[src/rtl/spi_slave_port.sv]
// Single-select SPI slave endpoint clocked by clk: one bit per cycle, parallel rx/tx words.
// Build option SPI_SLAVE_ECHO_EN: transmit the last received word instead of tx_data.
module spi_slave_port #(
    parameter int DATA_WIDTH = 16,
    parameter bit LSB_FIRST  = 1'b1
) (
    input  logic                  clk,
    input  logic                  rst,
    input  logic                  cs_in,
    input  logic                  mosi_in,
    output logic                  miso_out,
    input  logic [DATA_WIDTH-1:0] tx_data,
    output logic                  tx_taken,
    output logic [DATA_WIDTH-1:0] rx_data,
    output logic                  rx_valid,
    output logic                  busy,
    output logic                  frame_err
);

    // state | meaning
    // IDLE  | waiting for cs_in; miso_out held low
    // SHIFT | one bit in and one bit out per cycle
    // DONE  | publish rx word (cs_in ignored)
    // HOLD  | wait for cs_in to drop before the next frame
    typedef enum logic [1:0] {IDLE, SHIFT, DONE, HOLD} state_t;

    localparam int IDX_W = (DATA_WIDTH > 1) ? $clog2(DATA_WIDTH) : 1;
    localparam int CNT_W = $clog2(DATA_WIDTH) + 1;
    localparam logic [CNT_W-1:0] LAST_CNT = CNT_W'(DATA_WIDTH - 1);
    localparam logic [IDX_W-1:0] LAST_IDX = IDX_W'(DATA_WIDTH - 1);

    state_t                state, state_nxt;
    logic [CNT_W-1:0]      bit_cnt, bit_cnt_nxt;
    logic [DATA_WIDTH-1:0] tx_shift, tx_shift_nxt;
    logic [DATA_WIDTH-1:0] rx_shift, rx_shift_nxt;
    logic [DATA_WIDTH-1:0] rx_data_nxt;
    logic [DATA_WIDTH-1:0] load_word;
    logic                  miso_nxt, tx_taken_nxt, rx_valid_nxt, busy_nxt, frame_err_nxt;
    logic [IDX_W-1:0]      cur_pos, nxt_pos;

    function automatic logic [IDX_W-1:0] idx(input logic [IDX_W-1:0] n);
        return LSB_FIRST ? n : LAST_IDX - n;
    endfunction

`ifdef SPI_SLAVE_ECHO_EN
    logic unused_tx;
    assign unused_tx = ^tx_data;
    assign load_word = rx_data;
`else
    assign load_word = tx_data;
`endif

    assign cur_pos = idx(bit_cnt[IDX_W-1:0]);
    assign nxt_pos = idx(bit_cnt[IDX_W-1:0] + IDX_W'(1));

    always_comb begin
        state_nxt     = state;
        bit_cnt_nxt   = bit_cnt;
        tx_shift_nxt  = tx_shift;
        rx_shift_nxt  = rx_shift;
        rx_data_nxt   = rx_data;
        miso_nxt      = 1'b0;
        tx_taken_nxt  = 1'b0;
        rx_valid_nxt  = 1'b0;
        busy_nxt      = busy;
        frame_err_nxt = 1'b0;
        case (state)
            IDLE: begin
                if (cs_in) begin
                    tx_shift_nxt = load_word;
                    tx_taken_nxt = 1'b1;
                    busy_nxt     = 1'b1;
                    bit_cnt_nxt  = '0;
                    miso_nxt     = load_word[idx('0)];
                    state_nxt    = SHIFT;
                end
            end
            SHIFT: begin
                if (cs_in) begin
                    rx_shift_nxt[cur_pos] = mosi_in;
                    if (bit_cnt == LAST_CNT) begin
                        bit_cnt_nxt = '0;
                        state_nxt   = DONE;
                    end else begin
                        miso_nxt    = tx_shift[nxt_pos];
                        bit_cnt_nxt = bit_cnt + CNT_W'(1);
                    end
                end else begin
                    // Aborted frame: partial rx_shift is discarded, rx_data stays intact
                    frame_err_nxt = 1'b1;
                    busy_nxt      = 1'b0;
                    bit_cnt_nxt   = '0;
                    state_nxt     = IDLE;
                end
            end
            DONE: begin
                rx_data_nxt  = rx_shift;
                rx_valid_nxt = 1'b1;
                state_nxt    = HOLD;
            end
            HOLD: begin
                if (!cs_in) begin
                    busy_nxt  = 1'b0;
                    state_nxt = IDLE;
                end
            end
            default: state_nxt = IDLE;
        endcase
    end

    always_ff @(posedge clk) begin
        if (rst) begin
            state     <= IDLE;
            bit_cnt   <= '0;
            tx_shift  <= '0;
            rx_shift  <= '0;
            rx_data   <= '0;
            miso_out  <= 1'b0;
            tx_taken  <= 1'b0;
            rx_valid  <= 1'b0;
            busy      <= 1'b0;
            frame_err <= 1'b0;
        end else begin
            state     <= state_nxt;
            bit_cnt   <= bit_cnt_nxt;
            tx_shift  <= tx_shift_nxt;
            rx_shift  <= rx_shift_nxt;
            rx_data   <= rx_data_nxt;
            miso_out  <= miso_nxt;
            tx_taken  <= tx_taken_nxt;
            rx_valid  <= rx_valid_nxt;
            busy      <= busy_nxt;
            frame_err <= frame_err_nxt;
        end
    end

endmodule

[config.mk]
export PLATFORM = asap7
export DESIGN_NAME = spi_slave_port
export DESIGN_NICKNAME = d
export VERILOG_FILES = /design/src/rtl/spi_slave_port.sv
export SDC_FILE = /design/constraint.sdc
export NUM_CORES = 1
export LEC_CHECK = 0
export BUFFER_PORTS_ARGS = -buffer_cell BUFx2_ASAP7_75t_R
export CAP_MARGIN = 15
export CORE_MARGIN = 1.5
export CORE_UTILIZATION = 50
export CORNER = BC
export CTS_CLUSTER_DIAMETER = 8
export DETAILED_ROUTE_END_ITERATION = 16
export PLACE_DENSITY = 0.81
export SLEW_MARGIN = 5
export SYNTH_ARGS = -nofsm -noshare
export SYNTH_HDL_FRONTEND = slang
export SYNTH_SLANG_ARGS = --single-unit
export TNS_END_PERCENT = 20
[constraint.sdc]
# times in ps, capacitances in fF
create_clock -name clk -period 560 [get_ports clk]
set_clock_uncertainty 10 [all_clocks]
set_input_delay 84 -clock clk [delete_from_list [all_inputs] [get_ports clk]]
set_output_delay 84 -clock clk [all_outputs]
set_load 1 [all_outputs]
==> impl_results.md, run 1 <==
* PwrDens at 7210 nW/um^2
* Final Cycle Share at 0.503
* Final Max Tran Viols at 0
* Post-synthesis sequential area ratio at 0.435
* Post-synthesis cell type count at 30
* Syn nets at 331
* Layout cell share with drive strength beyond 1 at 0.374
* Pint at 246 uW
* Total number of vias at 2,656
* Clk buf depth at 2
* Storage element area at 17.5 um^2
* CTS resizes at 0
* Slew @ Worst Pin at 224 ps
* Post-synth top area share at 0.435
* Multi-input gate area at 18.7 um^2
* Die W at 12.0 um
* Syn Area/Cell at 0.129 um^2
* CTS Sinks at 60
* Drt pass-1 iters at 2
* Asr flop ratio synth at 0
* Skew-Pair Late Insertion Delay at 45 ps
* First-pass GRT wire length at 1070 um
* FILL cells at 415
* GR Overflow Total at 0
* Slew margin rel. at 0.299
* Endpoint type of the worst setup path: register
* Worst path bufs/invs at 1
* Yosys warns at 1
* DP HPWL at 449 um
* CTS tree: done
* Max rail drop VDD at 1450 uV
* N_diodes at 0
* Post-CTS setup buffer count at 0
* Crit-path max FO at 34
* Core area at 77.0 um^2
* Vias in the first global route at 2,403
* Row count at 32
* Height of the chip at 12.0 um
* Clk slew on worst S/H paths at 21 ps
* Crit-path cells: INVx1, OR3x1, NAND2x1, OA211x2
* Largest net degree at the start of global routing at 55
* H-tree levels at 3
* Crit path DAT at 308 ps
* IO Pins at 41
* Clock power share at 0.387
* Seq cells post-synth at 60
* I/O Buffers at 40
* Area grow syn2layout at 10.9%
* Root buf cell: BUFx2
* Hold crit path type: reg2reg
* Post-layout minimum cycle time at 282 ps
* Routed length per instance at 1.57 um
* Pleak at 0.0288 uW
* Most frequent cells after synthesis: DFFHQNx1 (60), NAND2x1 (60), OA211x2 (52)
* Starting Density at 0.523
* DRC Markers at 0
* Max-Cap Viols at 0
* CP Data Required Time at 586 ps
* Synth area leader: DFFHQNx1
* Placed Instance Area at 43.0 um^2
* Setup violators final at 0
* Synth Flop Type: DFFHQNx1
* Hold_buf cts at 0
* Layout Nets at 360
* Setup TNS at 0 ps
* Final hold viol count at 0
* F_max at 3550 MHz
* Crit Path Class: reg2reg
* Run status: complete, no violations
* Worst path slowest cell: OR3x1
* Routed vias/inst at 6.49
* CP top delay family: simple AND/OR/NAND/NOR gates
* GRT Overall Usage at 0.0553
* Routed Antenna Nets at 0
* Net switching power at 76.5 uW
* Final Cell Area at 44.6 um^2
* Die area at 143 um^2
* CTS Buf Count at 9
* Synth area leaders: DFFHQNx1 (43%), OA211x2 (15%), NAND2x1 (13%), INVx1 (4.6%), OR3x1 (2.6%)
* Net Sw Frac at 0.238
* Type of origin of the critical path: register
* Combinational power share at 0.086
* DRT iter0 DRCs at 66
* Worst path max stage delay at 93 ps
* Flop pwr share at 0.528
* WL final at 643 um
* RSZ-0062 raised after global routing: false
* Cell Area, Synth at 40.2 um^2
* Placer congestion estimate at 0.506
* Syn Inst Count at 311
==> layout make-up <==
class,instances,area share
timing repair buffer,40,0.0653
sequential,60,0.392
inverter,45,0.0451
clock inverter,2,0.00327
multi-input combinational,184,0.418
tap,64,0.0418
clock buffer,14,0.0346
==> worst paths after layout <==
kind,from,to,slack [ps],cells past startpoint
max,state[0]$_SDFFE_PP0P_,tx_shift[14]$_SDFFE_PP0P_,278,4
min,bit_cnt[4]$_SDFFE_PP0P_,bit_cnt[4]$_SDFFE_PP0P_,30,1
max reg2reg,state[0]$_SDFFE_PP0P_,tx_shift[14]$_SDFFE_PP0P_,278,4
min reg2reg,bit_cnt[4]$_SDFFE_PP0P_,bit_cnt[4]$_SDFFE_PP0P_,30,1
==> per-layer routing <==
metal	vias up	track usage	wire length, um
M1	1098	-	-
M2	1417	0.114	258
M3	113	0.105	301
M4	28	0.0299	53
M5	0	0.0232	29
M6	0	0	0
M7	-	0	0
==> cells in the final DEF, fill, tap and decap left out, drive strengths merged <==
cell type,netlist,final
BUF,22,54
OAI21,4,4
OR4,2,2
OR2,1,1
NOR3,1,1
INV,45,47
AND3,8,8
AND2,4,4
AO21,9,9
AND5,5,5
AND4,1,1
XNOR2,3,3
AOI21,3,3
DFFHQN,60,60
NOR2,9,9
OR3,14,14
AOI211,1,1
OA211,52,52
NAND2,60,60
OA21,7,7
==> metrics by stage <==
step | util | power (uW) | instances | setup WS, ps | hold WS [ps]
2_1_floorplan | - | 199 | 311 | 332 | 29.0
3_3_place_gp | 0.558 | 204 | 393 | 260 | 30.3
3_5_place_dp | 0.558 | 204 | 393 | 256 | 30.6
4_1_cts | 0.580 | 323 | 409 | 283 | 30.9
5_1_grt | 0.580 | 330 | 409 | 270 | 31.7
6_report | 0.580 | 322 | 409 | 278 | 30.4
==> flip-flops by register name (all words and copies together), names as in the netlist <==
signal and flops:
bit_cnt 5, tx_taken 1, rx_shift 16, rx_valid 1, frame_err 1, rx_data 16, miso_out 1, state 2
busy 1, tx_shift 16
==> cells by family (layout without fill, tap and decap cells) <==
family | Yosys count | count (layout) | share of synthesized area
AO/OA/AOI/OAI | 76 | 76 | 0.213
XOR/XNOR | 3 | 3 | 0.0123
buffers and inverters | 67 | 101 | 0.101
flip-flops | 60 | 60 | 0.435
AND/OR/NAND/NOR | 105 | 105 | 0.239
==> power by group through the flow <==
stage,registers [uW],clock network [uW],logic [uW]
after floorplan,175,0,23.9
after global placement,176,0,27.2
after detailed placement,176,0,27.6
after CTS,170,126,27.6
after global routing,170,130,29.1
final,170,125,27.6
==> worst register-to-register path, stage by stage (launching register included) <==
cell and delay, ps:
DFFHQNx1 72, INVx1 30, OR3x1 94, NAND2x1 44, OA211x2 23
No activity file was read; power rests on OpenSTA's default activity.
==> inputs of run 2 (changes only) <==
==> constraint.sdc (replaced) <==
# times in ps, capacitances in fF
create_clock -name clk -period 280 [get_ports clk]
set_clock_uncertainty 10 [all_clocks]
set_input_delay 42 -clock clk [delete_from_list [all_inputs] [get_ports clk]]
set_output_delay 42 -clock clk [all_outputs]
set_load 1 [all_outputs]
==> run 2 against run 1 <==
Net effect: register-to-register slack worse by 220 ps; clock power up 94%; combinational power up 110%; non-clock buffer count up 7; largest power group unchanged.
==> impl_results.md, run 2 (synthesis results as in run 1) <==
* Die W at 12.0 um (unchanged)
* Crit path DAT at 254 ps (-54 ps)
* Final Cycle Share at 0.781 (+0.278)
* Hold_buf cts at 0 (unchanged)
* Vias in the first global route at 2,456 (+2.2%)
* Hold crit path type: in2reg
* Endpoint type of the worst setup path: register
* DRT iter0 DRCs at 113 (+71%)
* I/O Buffers at 40 (unchanged)
* Clk buf depth at 2 (unchanged)
* First-pass GRT wire length at 1110 um (+3.8%)
* CTS tree: done
* Regs by FF count: rx_data: 16 flops, rx_shift: 16 flops, tx_shift: 16 flops
* Crit-path max FO at 14 (-59%)
* Routed length per instance at 1.60 um (+1.7%)
* Max-Cap Viols at 0 (unchanged)
* CTS Sinks at 60 (unchanged)
* Clock power share at 0.380 (-0.007)
* CTS resizes at 0 (unchanged)
* PwrDens at 14,100 nW/um^2 (+96%)
* Area grow syn2layout at 12.4%
* GR Overflow Total at 0 (unchanged)
* Crit Path Class: reg2reg
* Layout cell share with drive strength beyond 1 at 0.386 (+0.0125)
* Total number of vias at 2,694 (+1.4%)
* Placed Instance Area at 43.5 um^2 (+1.4%)
* Crit-path cells: BUFx3, NAND2x1, OA211x2, OR3x1, AND5x1, OR3x2
* Storage element area at 17.5 um^2 (unchanged)
* Worst path max stage delay at 77 ps (-16 ps)
* Drt pass-1 iters at 2 (unchanged)
* Root buf cell: BUFx2
* Skew-Pair Late Insertion Delay at 45 ps (about the same)
* Combinational power share at 0.090 (+0.004)
* Run status: complete, no violations
* GRT Overall Usage at 0.0568 (+0.00157)
* N_diodes at 0 (unchanged)
* Clk slew on worst S/H paths at 24 ps (+2 ps)
* Slew @ Worst Pin at 95.6 ps (-129 ps)
* Multi-input gate area at 18.7 um^2 (unchanged)
* Layout Nets at 367 (+1.9%)
* Worst path slowest cell: DFFHQNx1
* Pint at 480 uW (+95%)
* Net switching power at 158 uW (+110%)
* Slew margin rel. at 0.701 (+0.402)
* Final Max Tran Viols at 0 (unchanged)
* Type of origin of the critical path: register
* Starting Density at 0.523 (unchanged)
* CP Data Required Time at 315 ps (-271 ps)
* Setup violators final at 0 (unchanged)
* Final Cell Area at 45.2 um^2 (+1.3%)
* Final hold viol count at 0 (unchanged)
* Row count at 32 (unchanged)
* Routed Antenna Nets at 0 (unchanged)
* DP HPWL at 484 um (+7.9%)
* Post-CTS setup buffer count at 0 (unchanged)
* Most frequent cells in the layout: NAND2x1 (60), DFFHQNx1 (60), OA211x2 (52), BUFx2 (50), INVx1 (42)
* Flop pwr share at 0.531 (+0.003)
* CP top delay family: flip-flops
* WL final at 665 um (+3.4%)
* Net Sw Frac at 0.248 (+0.0104)
* IO Pins at 41 (unchanged)
* Minimum hold slack at 4.35 ps (-26.1 ps)
* FILL cells at 414 (-0.24%)
* Setup TNS at 0 ps (unchanged)
* RSZ-0062 raised after global routing: false
* Height of the chip at 12.0 um (unchanged)
* Core area at 77.0 um^2 (unchanged)
* CTS Buf Count at 9 (unchanged)
* DRC Markers at 0 (unchanged)
* Routed vias/inst at 6.48 (-0.28%)
* Max rail drop VDD at 3190 uV (+120%)
* Largest net degree at the start of global routing at 25 (-55%)
* Worst path bufs/invs at 1 (unchanged)
* F_max at 4570 MHz (+29%)
* Post-layout minimum cycle time at 219 ps (-63.1 ps)
* H-tree levels at 3 (unchanged)
* Placer congestion estimate at 0.522 (+3.1%)
* Die area at 143 um^2 (unchanged)
* Pleak at 0.0293 uW (+1.9%)
## run 2: per-stage QoR
| stage | utilization | total power, uW | std cells | setup WS, ps |
|---|---|---|---|---|
| 3_5_place_dp | 0.566 | 408 | 399 | 62.1 |
| 6_report | 0.588 | 638 | 416 | 61.3 |
| 2_1_floorplan | - | 398 | 311 | 89.4 |
| 4_1_cts | 0.587 | 638 | 415 | 63.9 |
| 3_3_place_gp | 0.566 | 408 | 399 | 63.8 |
| 5_1_grt | 0.588 | 653 | 416 | 56.0 |
## run 2: layer usage
layer  GRT usage  vias to the layer above  routed length [um]
M1             -                     1113                   -
M2         0.133                     1411                 276
M3        0.0994                      142                 298
M4        0.0274                       28                  67
M5        0.0198                        0                  23
M6             0                        0                   0
M7             0                        -                   0
## run 2: area by class of cell
type                       count  share of cell area
sequential                    60               0.387
timing repair buffer          47              0.0790
inverter                      45              0.0445
tap                           64              0.0413
clock inverter                 2             0.00322
clock buffer                  14              0.0326
multi-input combinational    184               0.413
## run 2: worst paths after layout
path	startpoint	to	slack (ps)	cells after the start
worst max register to register	bit_cnt[1]$_SDFFE_PP0P_	miso_out$_SDFF_PP0_	61	6
worst max-delay path	bit_cnt[1]$_SDFFE_PP0P_	miso_out$_SDFF_PP0_	61	6
worst min register to register	bit_cnt[4]$_SDFFE_PP0P_	bit_cnt[4]$_SDFFE_PP0P_	31	1
worst min-delay path	tx_data[8]	tx_shift[8]$_SDFFE_PP0P_	4	2
## run 2: worst reg2reg max path, stage by stage (launching register included)
cell	delay, ps
DFFHQNx1	77
BUFx3	38
NAND2x1	9
OA211x2	25
OR3x1	20
AND5x1	17
OR3x2	22
## run 2: power groups by stage
stage | logic [uW] | clock network, uW | registers [uW]
2_1_floorplan | 47.8 | 0 | 350
3_3_place_gp | 56.2 | 0 | 352
3_5_place_dp | 56.9 | 0 | 351
4_1_cts | 57.1 | 242 | 339
5_1_grt | 60.0 | 254 | 339
6_report | 57.1 | 242 | 339
==> inputs of run 3 (changes only) <==
--- a/config.mk
+++ b/config.mk
@@ -12,7 +12,7 @@
 export CORNER = BC
 export CTS_CLUSTER_DIAMETER = 8
 export DETAILED_ROUTE_END_ITERATION = 16
-export PLACE_DENSITY = 0.81
+export PLACE_DENSITY = 0.84
 export SLEW_MARGIN = 5
 export SYNTH_ARGS = -nofsm -noshare
 export SYNTH_HDL_FRONTEND = slang
==> constraint.sdc (replaced) <==
# times in ps, capacitances in fF
create_clock -name clk -period 180 [get_ports clk]
set_clock_uncertainty 10 [all_clocks]
set_input_delay 27 -clock clk [delete_from_list [all_inputs] [get_ports clk]]
set_output_delay 27 -clock clk [all_outputs]
set_load 1 [all_outputs]
==> run 3 against run 2 <==
Net effect: fmax grew 22%; combinational power grew 87%; critical path depth is the same; critical path type unchanged; critical endpoint unchanged.
==> impl_results.md, run 3 (synthesis results as in run 1) <==
* DP HPWL at 500 um (+3.1%)
* Regs by FF count: rx_data: 16 flops, rx_shift: 16 flops, tx_shift: 16 flops
* FILL cells at 401 (-3.1%)
* GR Overflow Total at 0 (unchanged)
* Overall power at 1070 uW (+68%)
* Root buf cell: BUFx2
* Starting Density at 0.523 (unchanged)
* IO Pins at 41 (unchanged)
* Crit path DAT at 215 ps (-39 ps)
* DRT iter0 DRCs at 47 (-58%)
* Routed length per instance at 1.52 um (-5.0%)
* Final Max Tran Viols at 0 (unchanged)
* CTS Sinks at 60 (unchanged)
* Routed vias/inst at 6.18 (-4.6%)
* Clk buf depth at 2 (unchanged)
* Hold Path Cell Cnt at 3 (+1)
* Run status: complete, no violations
* Setup violators final at 0 (unchanged)
* Pleak at 0.0335 uW (+14%)
* PwrDens at 21,800 nW/um^2 (+55%)
* Layout cell share with drive strength beyond 1 at 0.463 (+0.0767)
* Final Cycle Share at 0.993 (+0.212)
* CTS Buf Count at 9 (unchanged)
* CTS tree: done
* Clk slew on worst S/H paths at 23 ps (about the same)
* Leading cell type in the layout, fill and taps excluded: BUFx2
* Hold crit path type: in2reg
* Max rail drop VDD at 6830 uV (+110%)
* CP Data Required Time at 216 ps (-99 ps)
* Final cell count without fillers at 457 (+9.9%)
* H-tree levels at 3 (unchanged)
* Slew @ Worst Pin at 52.5 ps (-43.1 ps)
* Drt pass-1 iters at 3 (+1)
* I/O Buffers at 40 (unchanged)
* Worst path slowest cell: DFFHQNx2
* Max-Cap Viols at 0 (unchanged)
* Post-layout util at 0.637 (+0.0498)
* Crit Path Class: reg2reg
* Routed Antenna Nets at 0 (unchanged)
* Layout Nets at 408 (+11%)
* GRT Overall Usage at 0.0587 (+0.00183)
* Area grow syn2layout at 21.9%
* Crit-path max FO at 5 (-9)
* Type of origin of the critical path: register
* Crit-path cells: BUFx6f, NOR2x2, XNOR2x2, OR3x1, AND5x1, OR3x2
* N_diodes at 0 (unchanged)
* F_max at 5590 MHz (+22%)
* Worst path max stage delay at 52 ps (-25 ps)
* Largest net degree at the start of global routing at 36 (+44%)
* DRC Markers at 0 (unchanged)
* Core area at 77.0 um^2 (unchanged)
* Vias in the first global route at 2,602 (+5.9%)
* Post-layout minimum cycle time at 179 ps (-40.0 ps)
* Height of the chip at 12.0 um (unchanged)
* First-pass GRT wire length at 1150 um (+3.8%)
* Die W at 12.0 um (unchanged)
* Die area at 143 um^2 (unchanged)
* Placer congestion estimate at 0.498 (-4.5%)
* Total number of vias at 2,822 (+4.8%)
* RSZ-0062 raised after global routing: true
* Register-to-Register Path Depth at 6 (unchanged)
* WL final at 694 um (+4.4%)
* # placed instances at 413 (+3.5%)
* Most frequent cells in the layout: BUFx2 (77), NAND2x1 (60), DFFHQNx1 (56), OA211x2 (52), INVx1 (42)
* Slew margin rel. at 0.836 (+0.135)
* Final hold viol count at 0 (unchanged)
* Skew-Pair Late Insertion Delay at 45 ps (about the same)
* Endpoint type of the worst setup path: register
* Row count at 32 (unchanged)
[run 3: critical path: cells and delay by family (launching register included)]
kind	cells	cell delay, ps
and+or+nand+nor	4	71
xor gates and xnor gates	1	27
DFF	1	52
buffers and inverters	1	19
[run 3: worst paths after layout]
check / start / end / slack (ps)
hold / removal: tx_data[7] / tx_shift[7]$_SDFFE_PP0P_ / 2
hold reg to reg: bit_cnt[4]$_SDFFE_PP0P_ / bit_cnt[4]$_SDFFE_PP0P_ / 32
setup / recovery: bit_cnt[0]$_SDFFE_PP0P_ / miso_out$_SDFF_PP0_ / 1
setup reg to reg: bit_cnt[0]$_SDFFE_PP0P_ / miso_out$_SDFF_PP0_ / 1
[run 3: final cells by class]
type,instances,area (um^2),area share
clock buffers,15,1.87,0.0380
clock inverters,1,0.0729,0.00149
inverters,45,2.01,0.0410
multi-input cells,184,18.7,0.381
flip-flops and latches,60,17.6,0.358
well taps,64,1.87,0.0380
repair buffers,88,7.01,0.143
[run 3: routing by layer]
metal  wire [um]  GRT usage  part of all wire  vias up
M3           329      0.107              0.47      125
M2           286      0.130              0.41     1473
M6             0          0                 0        0
M4            49     0.0231             0.071       29
M7             0          0                 0        -
M5            28     0.0279             0.040        0
M1             -          -                 -     1195
[run 3: power breakdown]
part	internal (uW)	switching (uW)
logic	58.3	49.0
clock network	250	188
registers	515	10.7
total	824	248
[run 3: metrics by stage]
stage	setup TNS, ps	area (um^2)	setup WS (ps)	hold slack, ps
2_1_floorplan	-40.7	40.3	-4.23	28.1
3_3_place_gp	0	45.0	0.688	30.4
3_5_place_dp	-1.92	45.0	-1.92	31.2
4_1_cts	0	48.2	2.18	0.901
5_1_grt	-2.65	49.1	-2.26	0.0343
6_report	0	49.1	1.24	2.44
[run 3: repair_timing]
item / in CTS / in global routing
setup buffers: 0 / 1
setup endpoints to repair: 0 / 11
endpoints found under the hold margin: 21 / 10
resized for setup: 0 / 5
hold buffers: 17 / 10
